File: src/rtl/cfg_loader_pkg.sv
// cfg_loader_pkg: shared types and helpers for the configuration frame loader.
// Holds the FSM state enum, header field offsets and counter width helpers.
package cfg_loader_pkg;

    typedef enum logic [1:0] {
        IDLE,
        FETCH,
        ID,
        PAY
    } state_e;

    localparam int HDR_LEN_LSB = 16;

    // Width of the outstanding payload-word counter.
    function automatic int fetch_cnt_w(int len_w, int data_w);
        return len_w - $clog2(data_w) + 1;
    endfunction

    // Width of the ID bit index.
    function automatic int id_idx_w(int id_w);
        return $clog2(id_w + 1);
    endfunction

endpackage

File: src/rtl/cfg_word_buf.sv
// cfg_word_buf: one-entry holding register with valid/ready on both sides.
// Ports: clk, rst_n (async low), in_valid/in_ready/in_data, out_valid/out_ready/out_data.
module cfg_word_buf #(
    parameter int DATA_WIDTH = 32
) (
    input  logic                  clk,
    input  logic                  rst_n,
    input  logic                  in_valid,
    output logic                  in_ready,
    input  logic [DATA_WIDTH-1:0] in_data,
    output logic                  out_valid,
    input  logic                  out_ready,
    output logic [DATA_WIDTH-1:0] out_data
);

    logic                  full;
    logic [DATA_WIDTH-1:0] data;

    assign in_ready  = ~full;
    assign out_valid = full;
    assign out_data  = data;

    always_ff @(posedge clk or negedge rst_n) begin
        if (!rst_n) begin
            full <= 1'b0;
            data <= '0;
        end else if (in_valid && in_ready) begin
            full <= 1'b1;
            data <= in_data;
        end else if (out_ready && full) begin
            full <= 1'b0;
        end
    end

endmodule

File: src/rtl/cfg_loader.sv
// cfg_loader: turns a header word plus payload words into a gap-free serial
// config frame (ID MSB first, then payload LSB first). Ports: clk, crst_n,
// in_data/in_valid/in_ready, cfg_out_start, cfg_bit_out, busy, done, underrun.
module cfg_loader
    import cfg_loader_pkg::*;
#(
    parameter int DATA_WIDTH = 32,
    parameter int ID_WIDTH   = 3,
    parameter int LEN_WIDTH  = 12
) (
    input  logic                  clk,
    input  logic                  crst_n,
    input  logic [DATA_WIDTH-1:0] in_data,
    input  logic                  in_valid,
    output logic                  in_ready,
    output logic                  cfg_out_start,
    output logic                  cfg_bit_out,
    output logic                  busy,
    output logic                  done,
    output logic                  underrun
);

    localparam int LW = $clog2(DATA_WIDTH);
    localparam int FW = fetch_cnt_w(LEN_WIDTH, DATA_WIDTH);
    localparam int XW = id_idx_w(ID_WIDTH);

    state_e                state_q, state_n;
    logic [ID_WIDTH-1:0]   id_q, id_n;
    logic [LEN_WIDTH-1:0]  len_q, len_n, cnt_q, cnt_n, shown;
    logic [FW-1:0]         wf_q, wf_n;
    logic [XW-1:0]         idx_q, idx_n;
    logic [DATA_WIDTH-1:0] sr_q, sr_n;
    logic ready_n, start_n, bit_n, busy_n, done_n, urun_n;
    logic hs, adv, bound, byp;
    logic buf_push, buf_pop, buf_valid, buf_ready, buf_full_n;
    logic [DATA_WIDTH-1:0] buf_data;
    logic [ID_WIDTH-1:0]   hdr_id;
    logic [LEN_WIDTH-1:0]  hdr_len;
    logic [FW-1:0]         hdr_words;

    assign hs        = in_valid & in_ready;
    assign hdr_id    = in_data[ID_WIDTH-1:0];
    assign hdr_len   = in_data[HDR_LEN_LSB +: LEN_WIDTH];
    assign hdr_words = FW'(hdr_len >> LW) + FW'(|hdr_len[LW-1:0]);
    // Index of the next payload bit; word 0 is preloaded so index 0 is no boundary.
    assign shown     = len_q - cnt_q;
    assign bound     = (shown[LW-1:0] == '0) && (shown != '0);

    cfg_word_buf #(.DATA_WIDTH(DATA_WIDTH)) u_buf (
        .clk       (clk),
        .rst_n     (crst_n),
        .in_valid  (buf_push),
        .in_ready  (buf_ready),
        .in_data   (in_data),
        .out_valid (buf_valid),
        .out_ready (buf_pop),
        .out_data  (buf_data)
    );

    always_comb begin
        state_n = state_q;
        id_n    = id_q;
        len_n   = len_q;
        cnt_n   = cnt_q;
        wf_n    = wf_q;
        idx_n   = idx_q;
        sr_n    = sr_q;
        start_n = 1'b0;
        bit_n   = 1'b0;
        busy_n  = busy;
        done_n  = 1'b0;
        urun_n  = underrun;
        adv     = 1'b0;
        byp     = 1'b0;
        buf_pop = 1'b0;
        unique case (state_q)
            IDLE: begin
                if (hs) begin
                    id_n   = hdr_id;
                    len_n  = hdr_len;
                    cnt_n  = hdr_len;
                    wf_n   = hdr_words;
                    urun_n = 1'b0;
                    busy_n = 1'b1;
                    if (hdr_len == '0) begin
                        state_n = ID;
                        start_n = 1'b1;
                        bit_n   = hdr_id[ID_WIDTH-1];
                        idx_n   = XW'(ID_WIDTH - 1);
                    end else begin
                        state_n = FETCH;
                    end
                end
            end
            FETCH: begin
                if (hs) begin
                    sr_n    = in_data;
                    wf_n    = wf_q - FW'(1);
                    state_n = ID;
                    start_n = 1'b1;
                    bit_n   = id_q[ID_WIDTH-1];
                    idx_n   = XW'(ID_WIDTH - 1);
                end
            end
            ID: begin
                if (idx_q != '0) begin
                    idx_n = idx_q - XW'(1);
                    bit_n = id_q[idx_n];
                end else if (len_q != '0) begin
                    state_n = PAY;
                    adv     = 1'b1;
                end else begin
                    state_n = IDLE;
                    busy_n  = 1'b0;
                    done_n  = 1'b1;
                end
            end
            PAY: begin
                if (cnt_q != '0) begin
                    adv = 1'b1;
                end else begin
                    state_n = IDLE;
                    busy_n  = 1'b0;
                    done_n  = 1'b1;
                end
            end
            default: state_n = IDLE;
        endcase

        if (hs && (state_q == ID || state_q == PAY)) begin
            wf_n = wf_q - FW'(1);
        end

        if (adv) begin
            cnt_n = cnt_q - LEN_WIDTH'(1);
            if (!bound) begin
                bit_n = sr_q[0];
                sr_n  = sr_q >> 1;
            end else if (buf_valid) begin
                bit_n   = buf_data[0];
                sr_n    = buf_data >> 1;
                buf_pop = 1'b1;
            end else if (hs) begin
                // Word lands exactly on the boundary: use it directly.
                bit_n = in_data[0];
                sr_n  = in_data >> 1;
                byp   = 1'b1;
            end else begin
                // Missing word: send zeros and count it as fetched.
                urun_n = 1'b1;
                sr_n   = '0;
                wf_n   = wf_q - FW'(1);
            end
        end

        buf_push = hs && !byp && buf_ready &&
                   (state_q == ID || state_q == PAY);
        buf_full_n = buf_push | (buf_valid & ~buf_pop);
        if (state_n == IDLE || state_n == FETCH) begin
            ready_n = 1'b1;
        end else begin
            ready_n = !buf_full_n && (wf_n != '0);
        end
    end

    always_ff @(posedge clk or negedge crst_n) begin
        if (!crst_n) begin
            state_q       <= IDLE;
            id_q          <= '0;
            len_q         <= '0;
            cnt_q         <= '0;
            wf_q          <= '0;
            idx_q         <= '0;
            sr_q          <= '0;
            in_ready      <= 1'b0;
            cfg_out_start <= 1'b0;
            cfg_bit_out   <= 1'b0;
            busy          <= 1'b0;
            done          <= 1'b0;
            underrun      <= 1'b0;
        end else begin
            state_q       <= state_n;
            id_q          <= id_n;
            len_q         <= len_n;
            cnt_q         <= cnt_n;
            wf_q          <= wf_n;
            idx_q         <= idx_n;
            sr_q          <= sr_n;
            in_ready      <= ready_n;
            cfg_out_start <= start_n;
            cfg_bit_out   <= bit_n;
            busy          <= busy_n;
            done          <= done_n;
            underrun      <= urun_n;
        end
    end

endmodule

File: config.mk
export PLATFORM = asap7
export DESIGN_NAME = cfg_loader
export DESIGN_NICKNAME = d
export VERILOG_FILES = /design/src/rtl/cfg_loader_pkg.sv /design/src/rtl/cfg_word_buf.sv /design/src/rtl/cfg_loader.sv
export SDC_FILE = /design/constraint.sdc
export NUM_CORES = 1
export LEC_CHECK = 0
export BUFFER_PORTS_ARGS = -buffer_cell BUFx2_ASAP7_75t_R
export CAP_MARGIN = 20
export CORE_MARGIN = 0.75
export CORE_UTILIZATION = 40
export CORNER = WC
export CTS_CLUSTER_DIAMETER = 5
export DETAILED_ROUTE_END_ITERATION = 8
export HOLD_SLACK_MARGIN = 10.0
export MAX_ROUTING_LAYER = M5
export PLACE_DENSITY = 0.59
export SLEW_MARGIN = 10
export SYNTH_ARGS = -nofsm -noshare
export SYNTH_HDL_FRONTEND = slang
export SYNTH_SLANG_ARGS = --single-unit
File: constraint.sdc
# times in ps, capacitances in fF
create_clock -name clk -period 817 [get_ports clk]
set_input_delay 204.25 -clock clk [delete_from_list [all_inputs] [get_ports clk]]
set_output_delay 204.25 -clock clk [all_outputs]
set_load 2 [all_outputs]
# --- After elaboration in Yosys (flattened, before gate mapping) ---
# Cells that the tools add are included.
word_totals:
  out_inout_bits: 6
  input_bits: 35
  regBits: 110
classes:
  addsub: 5
  n_mux: 72
  n_bitwise: 5
  n_lt_le_gt_ge: 1
  n_reduce_logical: 33
  eq_ne: 11
op_table:
  columns: ["operator", "count"]
  rows:
  - ["two-way mux 32 bit", 3]
  - ["two-way mux 31 bit", 3]
  - ["two-way mux 8 bit", 7]
  - ["two-way mux 1 bit", 37]
  - ["two-way mux 12 bit", 3]
  - ["nonzero test 12 bit", 3]
  - ["two-way mux 2 bit", 10]
  - ["case mux 8 bit (2 select lines)", 1]
  - ["inequality test 2 bit, second input constant", 7]
  - ["logical NOT 12 bit", 1]
  - ["subtractor 12 x 1 -> 12 bit, second input constant", 1]
  - ["subtractor 12 bit", 1]
  - ["AND reduction 5 bit", 2]
  - ["nonzero test 2 bit", 5]
  - ["adder 7 x 1 -> 8 bit", 1]
  - ["logical AND 1 bit", 8]
  - ["case mux 2 bit (4 select lines)", 1]
  - ["nonzero test 8 bit", 1]
  - ["subtractor 8 x 1 -> 8 bit, second input constant", 1]
  - ["case mux 1 bit (2 select lines)", 3]
  - ["case mux 1 bit (3 select lines)", 2]
  - ["case mux 2 bit (3 select lines)", 1]
  - ["AND reduction 2 bit", 3]
  - ["nonzero test 3 bit", 2]
  - ["13 further kinds", 20]

# --- Longest topological paths before layout ---
# Gate-level depths: netlist of the first run.
logic_depth:
  depth_word: 13
  depth_mapped: 13

# --- Hierarchy ---
# Synthesis of the first run repeated with hierarchy kept, for this count alone.
hier_totals:
  cells_unflattened: 801
  hier_area_um2: 107.367
modules_own_cells:
  columns: ["module", "area_each_um2", "seq_area_each_um2", "n_inst", "cells_each"]
  rows:
  - ["cfg_loader", 84.914, 29.189, 1, 656]
  - ["cfg_word_buf", 22.453, 12.510, 1, 145]

# --- Least setup slack after synthesis of the first run ---
# Ideal clock, no wire load.
synth_timing:
  path_type: "flip-flop to flip-flop"
  start: "register cnt_q[3]"
  end: "register u_buf.data[10] (netlist: u_buf.out_data[10])"
  t_required_ps: 782.2
  setup_time_ps: 34.8
  arrival_ps: 664.8
  setup_slack_ps: 117.5
  stages_incl_launch_ff: 13
  cell_sequence: "DFFASRHQNx1 INVx2 OA22x2 OR4x1 OA211x2 OA21x2 XOR2x2 AND5x1 AO21x2 OA21x2 BUFx3 BUFx2 AO21x1"
synth_via:
  elab_chain_len: 10
  word_cells_on_any_way: 14
  cone_classes: "add/sub (1); mux (4); reduce/logical (9)"
synth_lines:
  columns: ["element", "line", "source"]
  rows:
  - ["start: declaration", "cfg_loader.sv:29", "logic [LEN_WIDTH-1:0] len_q, len_n, cnt_q, cnt_n, shown;"]
  - ["start signal: assignment", "cfg_loader.sv:185", "cnt_q <= cnt_n;"]
  - ["subtractor 12 bit", "cfg_loader.sv:46", "assign shown = len_q - cnt_q;"]
  - ["nonzero test 12 bit or logical NOT 5 bit (tied branches)", "cfg_loader.sv:47", "assign bound = (shown[LW-1:0] == '0) && (shown != '0);"]
  - ["logical AND 1 bit", "cfg_loader.sv:47", null]
  - ["two-way mux 1 bit", "cfg_loader.sv:136", "if (!bound) begin"]
  - ["two-way mux 1 bit *", "cfg_loader.sv:134", "if (adv) begin"]
  - ["logical NOT 1 bit *", "cfg_loader.sv:156", "buf_push = hs && !byp && buf_ready &&"]
  - ["logical AND 1 bit * (3 in a row)", "cfg_loader.sv:156", null]
  - ["logical AND 1 bit *", "cfg_word_buf.sv:27", "end else if (in_valid && in_ready) begin"]
  - ["end signal: assignment", "cfg_word_buf.sv:29", "data <= in_data;"]
  - ["end: declaration", "cfg_word_buf.sv:17", "logic [DATA_WIDTH-1:0] data;"]
# Every way passes the cells marked *; elsewhere a longest branch is shown, timed or not.
# A chain may end at the register's enable or synchronous reset.

# --- Worst setup path in the final report of the first run ---
layout_timing:
  start: "register cnt_q[3]"
  end: "register u_buf.data[9] (netlist: u_buf.out_data[9])"
# Same word-level chain as after synthesis.

==> results, run 1 <==
- The aggregate routed wire length is 2.21 mm.
- The half-perimeter wire length of the detailed placement result is 1.48 mm.
- For this run, the top clock speed supported by timing is 1.31 GHz.
- The end point of the worst hold path is busy$_DFFE_PN0P_.
- The period utilization is 93.5%.
- The total number of vias is 7311.
- In this run the power density over the cells is 3290 nW/um^2.
- The clock reaches the later pin of the worst-skew pair after 102 ps.
- The M2 wire length is 957 um.
- On the final layout, the worst clock skew is 8.85 ps.
- The tree is rooted in a BUFx4_ASAP7_75t_R.
- After synthesis, the share of flip-flops with an asynchronous set or reset is 100%.
- The largest fanout of any net on the critical path is 40.
- The register bit count reported by yosys is 110.
- The global-route wire length before repair is 3.44 mm.
- Counting along the longest clock path gives a buffer depth of 2.
- In the synthesized netlist, the number of instances is 732.
- The critical path data arrival time is 838 ps.
- The number of CTS-inserted buffers is 9.
- The first-pass iteration count of the detailed router is 4.
- STA classifies the critical path endpoint as a flop.
- The pin count of the biggest net entering global routing is 64.
- The non-filler instance count after layout is 983.
- The sum of negative setup slack is 0 ps.
- Each instance of the synthesized netlist takes up on average 0.139 sq um.
- The area of the placeable core is 249 sq um.
- Summed over all cells, the static leakage comes to 1220 nW.
- The path type of the worst setup path is flop to flop.
- Counting I/O delays and the setup requirement, the final critical path takes 764 ps.
- The average routed wire per standard cell is 2.24 um.
- The total overflow left after global routing is 0.
- The height of the die is 17.4 um.
- The total count of hold-check failures in the final report is 0.
- The H-tree depth is 3.
- Once the clock tree was built, the resizer swapped 0 gates to a different size.
- Measured against its own limit, the worst slew margin works out to 36.4%.
- The instance count after placement with tap cells included is 967.
- 41 I/O pins were placed.
- Counting instances, the worst hold path has a depth of 1.
- In the global route stage, overall resource usage came out at 11.6%.
- The number of buffers inserted by post-CTS setup repair is 0.
- Detailed routing placed a total of 1.07 mm of wire on M3.
- The initialized floorplan defines 58 standard-cell rows.
- The die span in x is 17.4 um.
- The number of hold buffers added after cts is 0.
- Setup repair after global routing left no endpoint under its margin.
- The share of the core filled with cells is 45.0%.
- The sequential fraction of the synthesis area is 41.0%.
- The routed wire length on M4 is 133 um.
- The clock-pin slew of the registers on the worst-case setup and hold paths is 52 ps.
- Dividing the detail-routed via count by the number of cells gives 7.44.
- The number of global-route vias before repair is 6546.
- The detail route stage leaves a number of antenna-violating nets equal to 0.
- In the routed design, unresolved DRC markers number 0.
- The number of slew-limit violations in the final report is 0.
- The unique cell type count in the Yosys netlist is 40.
- The CTS tree is done.
- The layout has 1344 filler cells.
- The total clock sinks is 110.
- Across all register-to-register paths, the minimum setup slack is 53 ps.
- The path class of the tightest hold or removal check is flop to flop.
- The worst reg2reg path endpoint is u_buf.out_data[9]$_DFFE_PN0P_.
- The library cells used most frequently in the layout, excluding fill and tap cells, are DFFASRHQNx1_ASAP7_75t_R, TIEHIx1_ASAP7_75t_R, AO21x1_ASAP7_75t_R.
- At the pin with the least slew margin, the transition time is 204 ps.
- The number of max-capacitance violations reported is 0.
- The number of diodes is 0.
- The netlist area before placement is 102 sq um.
- STA classifies the critical path startpoint as a flop.
- Input and output buffers added on the ports amount to 40.
- The die covers 304 sq um.
- In this run the most critical hold path is launched from busy$_DFFE_PN0P_.
- At the end of the flow, the number of nets in the layout was 897.
- The most used flip-flop cell after synthesis is DFFASRHQNx1_ASAP7_75t_R.
- Routability-driven placement finished with a final weighted congestion of 0.587.
- The startpoint identified for the worst register-to-register timing path is cnt_q[3]$_DFFE_PN0P_.
- In the final layout, the share of cells above drive strength 1 is 29.0%.
- For this run, the number of Yosys warnings is 1.
- The first routing iteration left 212 violations.
- Setup violations remaining at the end of the flow were counted as 0.
- Data on the critical path is required at its endpoint by 891 ps.
- The relative area change from synthesis to final layout is 10.4%.
- Counting cells, the worst reg-to-reg path comes to 11.
- The highest ir drop seen on vdd is 1120 uV.
- The flow ran to the end, and the final reports show no timing, DRC or antenna violations.
- The effective utilization at floorplan is 40.7%.
- Summing internal, switching and leakage power gives 369 uW.
==> cell type report <==
type | count | area (sq um) | area share [%]
clock inverters | 5 | 0.700 | 0.624
multi-input cells | 492 | 52.3 | 46.6
repair buffers | 58 | 4.58 | 4.08
inverters | 81 | 3.59 | 3.20
clock buffers | 11 | 1.20 | 1.07
flip-flops and latches | 110 | 41.7 | 37.2
well taps | 116 | 3.38 | 3.01
tie cells | 110 | 4.81 | 4.29
==> cells in the mapped netlist, types with 15 or more instances <==
cell type                  n  area [sq um]
AO221x1_ASAP7_75t_R       25          3.65
XOR2x2_ASAP7_75t_R        15          2.41
OR3x1_ASAP7_75t_R         21          1.84
XNOR2x2_ASAP7_75t_R       16          2.57
NOR2x1_ASAP7_75t_R        60          5.25
INVx1_ASAP7_75t_R         78          3.41
OA21x2_ASAP7_75t_R        28          2.86
BUFx2_ASAP7_75t_R         39          2.84
OA211x2_ASAP7_75t_R       27          3.15
DFFASRHQNx1_ASAP7_75t_R  110          41.7
AND3x1_ASAP7_75t_R        35          3.06
AO21x1_ASAP7_75t_R        95          8.31
AND2x2_ASAP7_75t_R        43          3.76
NAND2x1_ASAP7_75t_R       33          2.89
==> worst max-delay path by stage <==
stage,start,end,slack (ps)
final,cnt_q[3]$_DFFE_PN0P_,u_buf.out_data[9]$_DFFE_PN0P_,53
after floorplan,cnt_q[3]$_DFFE_PN0P_,u_buf.out_data[10]$_DFFE_PN0P_,117
after global routing,cnt_q[3]$_DFFE_PN0P_,u_buf.out_data[9]$_DFFE_PN0P_,33
after detailed placement,cnt_q[3]$_DFFE_PN0P_,u_buf.out_data[8]$_DFFE_PN0P_,67
after CTS,cnt_q[3]$_DFFE_PN0P_,u_buf.out_data[9]$_DFFE_PN0P_,60
after global placement,cnt_q[3]$_DFFE_PN0P_,sr_q[1]$_DFFE_PN0P_,71
==> layer usage <==
layer	global-route usage [%]	up-vias	part of all wire, %
M3	17.7	314	48
M5	2.12	0	2.0
M7	-	-	0
M2	22.6	4254	43
M6	-	0	0
M1	-	2704	-
M4	1.19	39	6.0
==> power breakdown <==
group	internal, mW	leakage [nW]	switching [mW]
registers	0.133	248	0.0212
clock network	0.0238	28.3	0.0451
logic	0.0764	946	0.0679
==> state kept, by name, summed over array words and instances, names as in the netlist <==
signal and flops:
sr_q 32, cnt_q 12, u_buf.out_data 32, cfg_bit_out 1, state_q 2, in_ready 1
u_buf.out_valid 1, idx_q 2, busy 1, done 1, wf_q 8, len_q 12
id_q 3, underrun 1, cfg_out_start 1
==> cells by family (layout without fill, tap and decap cells) <==
| logic type | count (synthesis) | count (layout) | share of synthesized area (%) |
|---|---|---|---|
| AND/OR/NAND/NOR | 227 | 227 | 20.2 |
| XOR/XNOR | 33 | 33 | 5.24 |
| other | 1 | 110 | 0.0430 |
| flip-flops | 110 | 110 | 41.0 |
| AO/OA/AOI/OAI | 223 | 223 | 24.8 |
| adder cells (fa/ha/maj) | 9 | 9 | 1.16 |
| buffers and inverters | 129 | 155 | 7.50 |
==> critical path, cell delays in order, from the launching register on <==
cell and delay, ps:
DFFASRHQNx1_ASAP7_75t_R 123, INVx2_ASAP7_75t_R 30, OA22x2_ASAP7_75t_R 47, OR4x1_ASAP7_75t_R 58
OA211x2_ASAP7_75t_R 71, OA21x2_ASAP7_75t_R 43, XOR2x2_ASAP7_75t_R 48, AND5x1_ASAP7_75t_R 61
AO21x2_ASAP7_75t_R 66, OA21x2_ASAP7_75t_R 54, BUFx5_ASAP7_75t_R 74, AO21x1_ASAP7_75t_R 47
==> stage by stage <==
step,hold slack (ps),cell area [sq um],setup WS (ps)
2_1_floorplan,80.7,106,117
5_1_grt,86.2,112,32.8
4_1_cts,83.9,112,60.1
3_3_place_gp,83.5,110,71.2
3_5_place_dp,84.6,110,67.2
6_report,83.1,112,53.5
Power figures use the tool's default switching activity.
==> run 2, diff against run 1 <==
--- a/config.mk
+++ b/config.mk
@@ -8,13 +8,13 @@
 export BUFFER_PORTS_ARGS = -buffer_cell BUFx2_ASAP7_75t_R
 export CAP_MARGIN = 20
 export CORE_MARGIN = 0.75
-export CORE_UTILIZATION = 40
+export CORE_UTILIZATION = 35
 export CORNER = WC
 export CTS_CLUSTER_DIAMETER = 5
 export DETAILED_ROUTE_END_ITERATION = 8
 export HOLD_SLACK_MARGIN = 10.0
 export MAX_ROUTING_LAYER = M5
-export PLACE_DENSITY = 0.59
+export PLACE_DENSITY = 0.54
 export SLEW_MARGIN = 10
 export SYNTH_ARGS = -nofsm -noshare
 export SYNTH_HDL_FRONTEND = slang
==> run 2 against run 1 <==
Clock skew rose by 0.65 ps. Wire length rose by 2.9%. Final cell count rose by 1.2%. Combinational power barely moved. First-iteration DRC count fell by 4.2%. Power rose by 0.87%. Worst hold slack improved by 0.52 ps. Setup slack got worse by 38 ps. Critical path type unchanged. Largest power group unchanged.
==> results, run 2 (same netlist as run 1, synthesis figures left out) <==
- The run finished with clean final reports.
- Clock tree synthesis selected as its root buffer the cell BUFx4_ASAP7_75t_R.
- In this run the count of I/O pins placed on the die edge is 41.
- The mean number of vias per cell is 7.46.
- For this configuration, the core starts out at a cell density of 35.7%.
- Leaving out fill and tap cells, the most frequent cells in the layout are DFFASRHQNx1_ASAP7_75t_R, TIEHIx1_ASAP7_75t_R, AO21x1_ASAP7_75t_R.
- The shortest period the worst path allows is 801 ps.
- For the final database, setup skew stands at 9.51 ps.
- The critical path goes through INVx2 -> OA22x2 -> OR4x1 -> OA211x2 -> OA21x2 -> XOR2x2 -> AND5x1 -> AO21x2 -> BUFx2 -> NOR3x1 -> OR2x2 -> OAI21x1.
- The worst hold path belongs to the class flop to flop.
- At the worst endpoint, the arrival time is 875 ps.
- The remaining number of nets flagged by the antenna check after routing is 0.
- The relative slew slack is 38.3%.
- After detailed routing, the M3 layer carries 1.10 mm of wire.
- Buffers inserted to repair hold after CTS numbered 0.
- The final number of setup-violating endpoints is 0.
- The number of setup buffers added after CTS is 0.
- Dividing the detail-routed wire length by the instance count gives 2.28 um.
- In the final timing run, aggregate negative setup slack is 0 ps.
- In this run the power density over the cells is 3300 nW/um^2.
- The net load switching power is 136 uW.
- The first-pass iteration count of the detailed router is 4.
- The number of slew-limit violations in the final report was 0.
- The floorplan step defined a die boundary enclosing 344 sq um.
- The internal cell power is 235 uW.
- The number of max-capacitance violations reported is 0.
- For this run, the top clock speed supported by timing is 1.25 GHz.
- The number of rows in the core area is 62.
- The CTS tree is done.
- The number of global-route vias before repair came to 6745.
- The end point of the worst hold path is busy$_DFFE_PN0P_.
- Entering global routing, the biggest net connects 64 pins.
- The worst register-to-register path ends at wf_q[1]$_DFF_PN0_.
- After detailed routing, the M4 layer carries 149 um of wire.
- The number of instances resized during post-cts repair is 0.
- For this block, wires on M2 add up to 965 um.
- The path type of the worst setup path is flop to flop.
- Dividing the final minimum period by the clock period gives 98.1%.
- In this run, the number of DRC markers left after iteration 0 of detailed routing was 203.
- The sequential share of power is 41.6%.
- The slowest stage of the critical path belongs to the cell DFFASRHQNx1_ASAP7_75t_R.
- For the worst flop-to-flop path, the logic depth is 12.
- Clock-pin slew was measured on the worst setup and hold paths at 52 ps.
- Across the VDD grid, the largest voltage drop is 991 uV.
- The H-tree depth is 3.
- The congestion estimate from routability-driven global placement came to 0.608.
- Setup repair after global routing left no endpoint under its margin.
- The total number of vias is 7427.
- The number of CTS-inserted buffers is 9.
- In this run the worst path has a maximum fanout of 15.
- For the pin with the worst max-slew slack, the measured transition is 197 ps.
- For this run, the post-layout net count is 901.
- STA classifies the critical path startpoint as a flop.
- Summed over all layers, the global routing overflow is 0.
- The global router's overall resource usage is 10.7%.
- The die is 18.5 um tall.
- For this design, the sink count on the clock tree is 110.
- The total count of hold-check failures in the final report is 0.
- The post-route worst hold slack is 83.6 ps.
- The critical register-to-register path startpoint is cnt_q[3]$_DFFE_PN0P_.
- The number of diodes is 0.
- The clock network is responsible for 18.8% of the overall power.
- Of the cells placed in the final design, the portion with a size suffix greater than 1 is 29.3%.
- For this run, design rule violations remaining after detail routing come to 0.
- The area of the placeable core is 285 sq um.
- The setup check on the worst reg-to-reg path leaves a slack of 16 ps.
- The half-perimeter wire length of the detailed placement result is 1.54 mm.
- The worst setup path is captured at a flop.
- In this run, the combinational gates consume 39.6% of the power.
- The relative area change from synthesis to final layout is 11.0%.
- The switching part of the total power is 36.5%.
- The first global-routing pass estimated 3.55 mm of wire.
- The startpoint identified for the worst hold timing path is busy$_DFFE_PN0P_.
- The clock latency of the later-clocked register in the worst-skew pair is 105 ps.
- In this run the static leakage power is 1230 nW.
- In this design, the stage delay of the slowest critical-path cell is 126 ps.
- The count of cells along the worst hold path is 1.
- The aggregate routed wire length is 2.27 mm.
- The largest buffer count on any clock path is 2.
- The die span in x is 18.5 um.
- The number of I/O port buffers is 40.
- The required time reported for the critical path endpoint is 890 ps.
==> run 2: stage by stage <==
step / instances / setup slack (ps) / cell area [sq um] / total power, mW / utilization [%]
after global routing: 995 / 1.11 / 113 / 0.388 / 39.6
after detailed placement: 977 / 34.7 / 111 / 0.304 / 38.8
after floorplan: 841 / 117 / 106 / 0.284 / -
after CTS: 993 / 26.3 / 113 / 0.373 / 39.5
after global placement: 977 / 41.4 / 111 / 0.304 / 38.8
final: 995 / 15.5 / 113 / 0.372 / 39.6
==> run 2: critical path, delay by kind of cell, from the launching register on <==
kind | cells | cell delay, ps
DFF | 1 | 126
buffers and inverters | 2 | 99
xor gates and xnor gates | 1 | 48
and+or+nand+nor | 4 | 238
AOI/OAI and AO/OA | 5 | 248
==> run 2: area by class of cell <==
class                   instances  area [sq um]
repair buffers                 62          4.87
clock buffers                  10          1.12
multi-input cells             492          52.3
tie cells                     110          4.81
clock inverters                 6         0.846
flip-flops and latches        110          41.7
fillers                      1437           172
well taps                     124          3.62
inverters                      81          3.59
==> run 2: metal layers <==
metal,global-route usage (%),part of all wire [%]
M7,-,0
M6,-,0
M5,2.43,2.6
M2,20.2,43
M3,16.2,48
M4,1.36,6.6
==> run 2: worst max path at each step <==
stage                         start                             end  slack (ps)  depth (start not counted)
2_1_floorplan  cnt_q[3]$_DFFE_PN0P_  u_buf.out_data[10]$_DFFE_PN0P_         117                         12
3_3_place_gp   cnt_q[3]$_DFFE_PN0P_               wf_q[1]$_DFF_PN0_          41                         12
3_5_place_dp   cnt_q[3]$_DFFE_PN0P_               wf_q[1]$_DFF_PN0_          35                         12
4_1_cts        cnt_q[3]$_DFFE_PN0P_               wf_q[1]$_DFF_PN0_          26                         12
5_1_grt        cnt_q[3]$_DFFE_PN0P_               wf_q[1]$_DFF_PN0_           1                         12
6_report       cnt_q[3]$_DFFE_PN0P_               wf_q[1]$_DFF_PN0_          16                         12
==> run 2: power groups by stage <==
stage | registers (mW) | logic, mW | clock network [mW]
after detailed placement | 0.161 | 0.143 | 0
after global routing | 0.157 | 0.156 | 0.0757
final | 0.155 | 0.147 | 0.0702
after CTS | 0.158 | 0.143 | 0.0722
after floorplan | 0.156 | 0.129 | 0
after global placement | 0.161 | 0.143 | 0
==> run 3, diff against run 2 <==
--- a/config.mk
+++ b/config.mk
@@ -5,6 +5,7 @@
 export SDC_FILE = /design/constraint.sdc
 export NUM_CORES = 1
 export LEC_CHECK = 0
+export ABC_AREA = 1
 export BUFFER_PORTS_ARGS = -buffer_cell BUFx2_ASAP7_75t_R
 export CAP_MARGIN = 20
 export CORE_MARGIN = 0.75
==> run 3 against run 2 <==
Worst hold slack got worse by 2.2 ps. Largest power group unchanged. Non-clock buffer count grew 11. Via count is 8.7% higher.
==> results, run 3 <==
- The total count of hold-check failures in the final report is 0.
- After synthesis, flip-flops and latches occupy 36.1% of the total area.
- The launch point of the worst hold path is sr_q[3]$_DFFE_PN0P_.
- The congestion estimate from routability-driven global placement came to 0.609.
- The detailed-routed wire length on M3 is 1.29 mm.
- The largest total area in the synthesized netlist belongs to DFFASRHQNx1_ASAP7_75t_R.
- The critical path is of the flop to flop type.
- The critical path data arrival time is 846 ps.
- The maximum clock skew at final layout is 9.97 ps.
- For this run, asynchronously set or reset flops after synthesis account for 100%.
- In the post-synthesis netlist, the biggest area contributors are DFFASRHQNx1_ASAP7_75t_R, NOR2x1_ASAP7_75t_R, AO21x1_ASAP7_75t_R, NAND2x1_ASAP7_75t_R, INVx1_ASAP7_75t_R.
- Of all nets on the critical path, the largest fanout is 31.
- STA classifies the critical path startpoint as a flop.
- The end point of the worst hold path is sr_q[3]$_DFFE_PN0P_.
- The period utilization is 94.5%.
- The netlist area before placement is 116 sq um.
- The worst setup path is captured at a flop.
- The area growth from synthesis to layout is 8.45%.
- The worst register-to-register path ends at in_ready$_DFF_PN0_.
- The leakage power of the design is 1320 nW.
- The average routed wire per standard cell is 2.15 um.
- The clock tree root buffer cell is BUFx4_ASAP7_75t_R.
- Of the post-synthesis cell area, the dominant cell type holds 36.1%.
- The die span in x is 19.7 um.
- The logic depth of the worst register-to-register path is 19.
- The clock latency of the later-clocked register in the worst-skew pair is 105 ps.
- In the layout the commonest cells are NOR2x1_ASAP7_75t_R, DFFASRHQNx1_ASAP7_75t_R, TIEHIx1_ASAP7_75t_R.
- The path class of the lowest-slack min-delay path is flop to flop.
- The M2 wire length is 1.03 mm.
- The number of slew-limit violations in the final report came to 0.
- Pin placement for this block handled 41 I/O pins.
- After clock tree synthesis, the clock-pin slew on the worst setup and hold paths is 54 ps.
- In this run the core area contains 67 standard-cell rows.
- At the pin with the least slew margin, the transition time is 230 ps.
- The commonest cells after synthesis are NOR2x1_ASAP7_75t_R, DFFASRHQNx1_ASAP7_75t_R, INVx1_ASAP7_75t_R, AO21x1_ASAP7_75t_R, NAND2x1_ASAP7_75t_R.
- The detailed router finished its first iteration with 165 violations.
- The count of mapped cells out of synthesis is 904.
- In this run, distinct cell masters in the synthesized netlist total 40.
- The area of the placeable core is 328 sq um.
- The number of diodes is 0.
- Each instance of the synthesized netlist takes up on average 0.128 sq um.
- In this run the power density over the cells is 3150 nW/um^2.
- The library cell used most frequently in the layout, excluding fill and tap cells, is NOR2x1_ASAP7_75t_R.
- The first-pass iteration count of the detailed router is 4.
- For this design, the sink count on the clock tree is 110.
- Clock tree synthesis inserted a total of 9 buffers.
- After clock tree synthesis, the flow added hold-fix buffers numbering 0.
- Wire segments on M4 add up to 130 um in the final route.
- The most used flip-flop cell after synthesis is DFFASRHQNx1_ASAP7_75t_R.
- The wire-length estimate of the detail-placed layout is 1.79 mm.
- Global routing used 10.4% of the available tracks across all layers.
- For this run, the top clock speed supported by timing is 1.29 GHz.
- The total number of vias is 8076.
- Data on the critical path is required at its endpoint by 890 ps.
- The height of the die is 19.7 um.
- The critical register-to-register path startpoint is cnt_q[3]$_DFFE_PN0P_.
- After filler insertion, the fill cell instance count of the layout stands at 1726.
- Buffers placed on the I/O ports in this run total 40.
- At the end of the flow, the number of nets in the layout was 1052.
- Including well taps, the total number of placed cells is 1140.
- The fraction of layout cells with a size suffix above 1 is 23.1%.
- The count of synthesis-stage warnings from yosys is 1.
- The mean number of vias per cell is 6.99.
- After synthesis the netlist holds a flip-flop and latch count of 110.
- The worst reg-to-reg setup slack is 45 ps.
- The cell with the most instances after synthesis is NOR2x1_ASAP7_75t_R.
- The number of global-route vias before repair was 7481.
- Entering global routing, the biggest net connects 60 pins.
- The aggregate global routing overflow is 0.
- After detailed routing, the number of remaining DRC violations is 0.
- The run finished with clean final reports.
- In this run the tightest slew margin relative to its limit is 28.0%.
- Excluding fillers, the count of instances in the completed layout stands at 1156.
- Across the run, the number of max-cap violations was 0.
- Walking the worst path, the cells encountered are INVx2 -> NOR2x1 -> INVx1 -> OAI21x1 -> NOR2x1 -> OAI21x1 -> NAND2x1 -> OAI21x1 -> AND2x2 -> OAI21x1 -> INVx1 -> AOI21x1 -> BUFx3 -> AOI21x1 -> NOR2x1 -> NOR2x1 -> NAND2x1 -> NOR2x1 -> OAI21x1.
- The clock period could shrink to 772 ps.
- IR analysis of the VDD net gives a maximum drop of 933 uV.
- Adding up every negative setup slack in the final design gives 0 ps.
- The final layout contains routed wiring with a total length of 2.49 mm.
- The H-tree was split into 3 levels.
- The area of the die is 387 sq um.
- In this run the deepest clock path goes through 2 buffers.
- The CTS tree is done.
- The largest stage delay on the critical path is 127 ps.
- Setup repair after global routing left no endpoint under its margin.
- The count of cells along the worst hold path is 1.
- Setup violations remaining at the end of the flow were counted as 0.
- The global-route wire length before repair is 3.94 mm.
- The effective utilization at floorplan is 35.2%.
- The highest-delay cell along the critical path is DFFASRHQNx1_ASAP7_75t_R.
- The remaining number of nets flagged by the antenna check after routing is 0.
run 3: cell type report:
cell class / count / area, sq um / share of cell area (%)
Sequential cell: 110 / 41.7 / 33.3
Inverter: 115 / 5.12 / 4.08
Tie cell: 110 / 4.81 / 3.84
Timing Repair Buffer: 73 / 5.72 / 4.56
Tap cell: 134 / 3.91 / 3.12
Clock inverter: 6 / 0.744 / 0.593
Clock buffer: 10 / 1.09 / 0.872
Multi-Input combinational cell: 598 / 62.3 / 49.7
run 3: cells by family after synthesis:
group	count (synthesis)	synth area share, %
other	1	0.0378
buffers and inverters	195	10.0
xor gates and xnor gates	31	4.30
DFF	110	36.1
and+or+nand+nor	289	23.0
adders and majority gates	1	0.114
AOI/OAI and AO/OA	277	26.4
run 3: power breakdown:
part           total, mW  switching (mW)  internal, mW
clock network     0.0675          0.0452        0.0222
registers          0.192          0.0257         0.166
logic              0.135          0.0620        0.0717
total              0.395           0.133         0.260
run 3: worst max-delay path, delay by kind of cell (launching register included):
family | cells | cell delay (ps)
AO/OA/AOI/OAI | 7 | 196
buffers and inverters | 4 | 187
flip-flops | 1 | 127
AND/OR/NAND/NOR | 8 | 226
run 3: per-stage QoR:
stage	power, mW	hold slack [ps]	instance area [sq um]	util, %	worst slack, ps
2_1_floorplan	0.321	78.2	120	-	118
3_3_place_gp	0.330	82.2	123	37.6	51.0
3_5_place_dp	0.330	81.5	123	37.6	42.1
4_1_cts	0.396	82.4	125	38.2	34.9
5_1_grt	0.411	86.1	125	38.2	3.68
6_report	0.395	81.4	125	38.2	44.6
run 3: worst max-delay path by stage:
stage / to / slack (ps) / cells past startpoint / start
after detailed placement: sr_q[10]$_DFFE_PN0P_ / 42 / 15 / cnt_q[3]$_DFFE_PN0P_
after global placement: sr_q[15]$_DFFE_PN0P_ / 51 / 17 / cnt_q[3]$_DFFE_PN0P_
after global routing: in_ready$_DFF_PN0_ / 4 / 19 / cnt_q[3]$_DFFE_PN0P_
after CTS: sr_q[10]$_DFFE_PN0P_ / 35 / 15 / cnt_q[3]$_DFFE_PN0P_
final: in_ready$_DFF_PN0_ / 45 / 19 / cnt_q[3]$_DFFE_PN0P_
after floorplan: u_buf.out_data[26]$_DFFE_PN0P_ / 118 / 17 / cnt_q[3]$_DFFE_PN0P_
run 3: repair_timing:
action,4_1_cts,5_1_grt
setup buffers,0,0
resized for setup,0,1
setup endpoints to repair,0,2
endpoints found under the hold margin,0,0
run 3: layer usage:
layer	global-route usage (%)	vias up	part of all wire (%)
M7	-	-	0
M1	-	3109	-
M5	1.40	0	1.5
M3	17.2	308	52
M4	1.44	41	5.2
M6	-	0	0
M2	18.8	4618	41
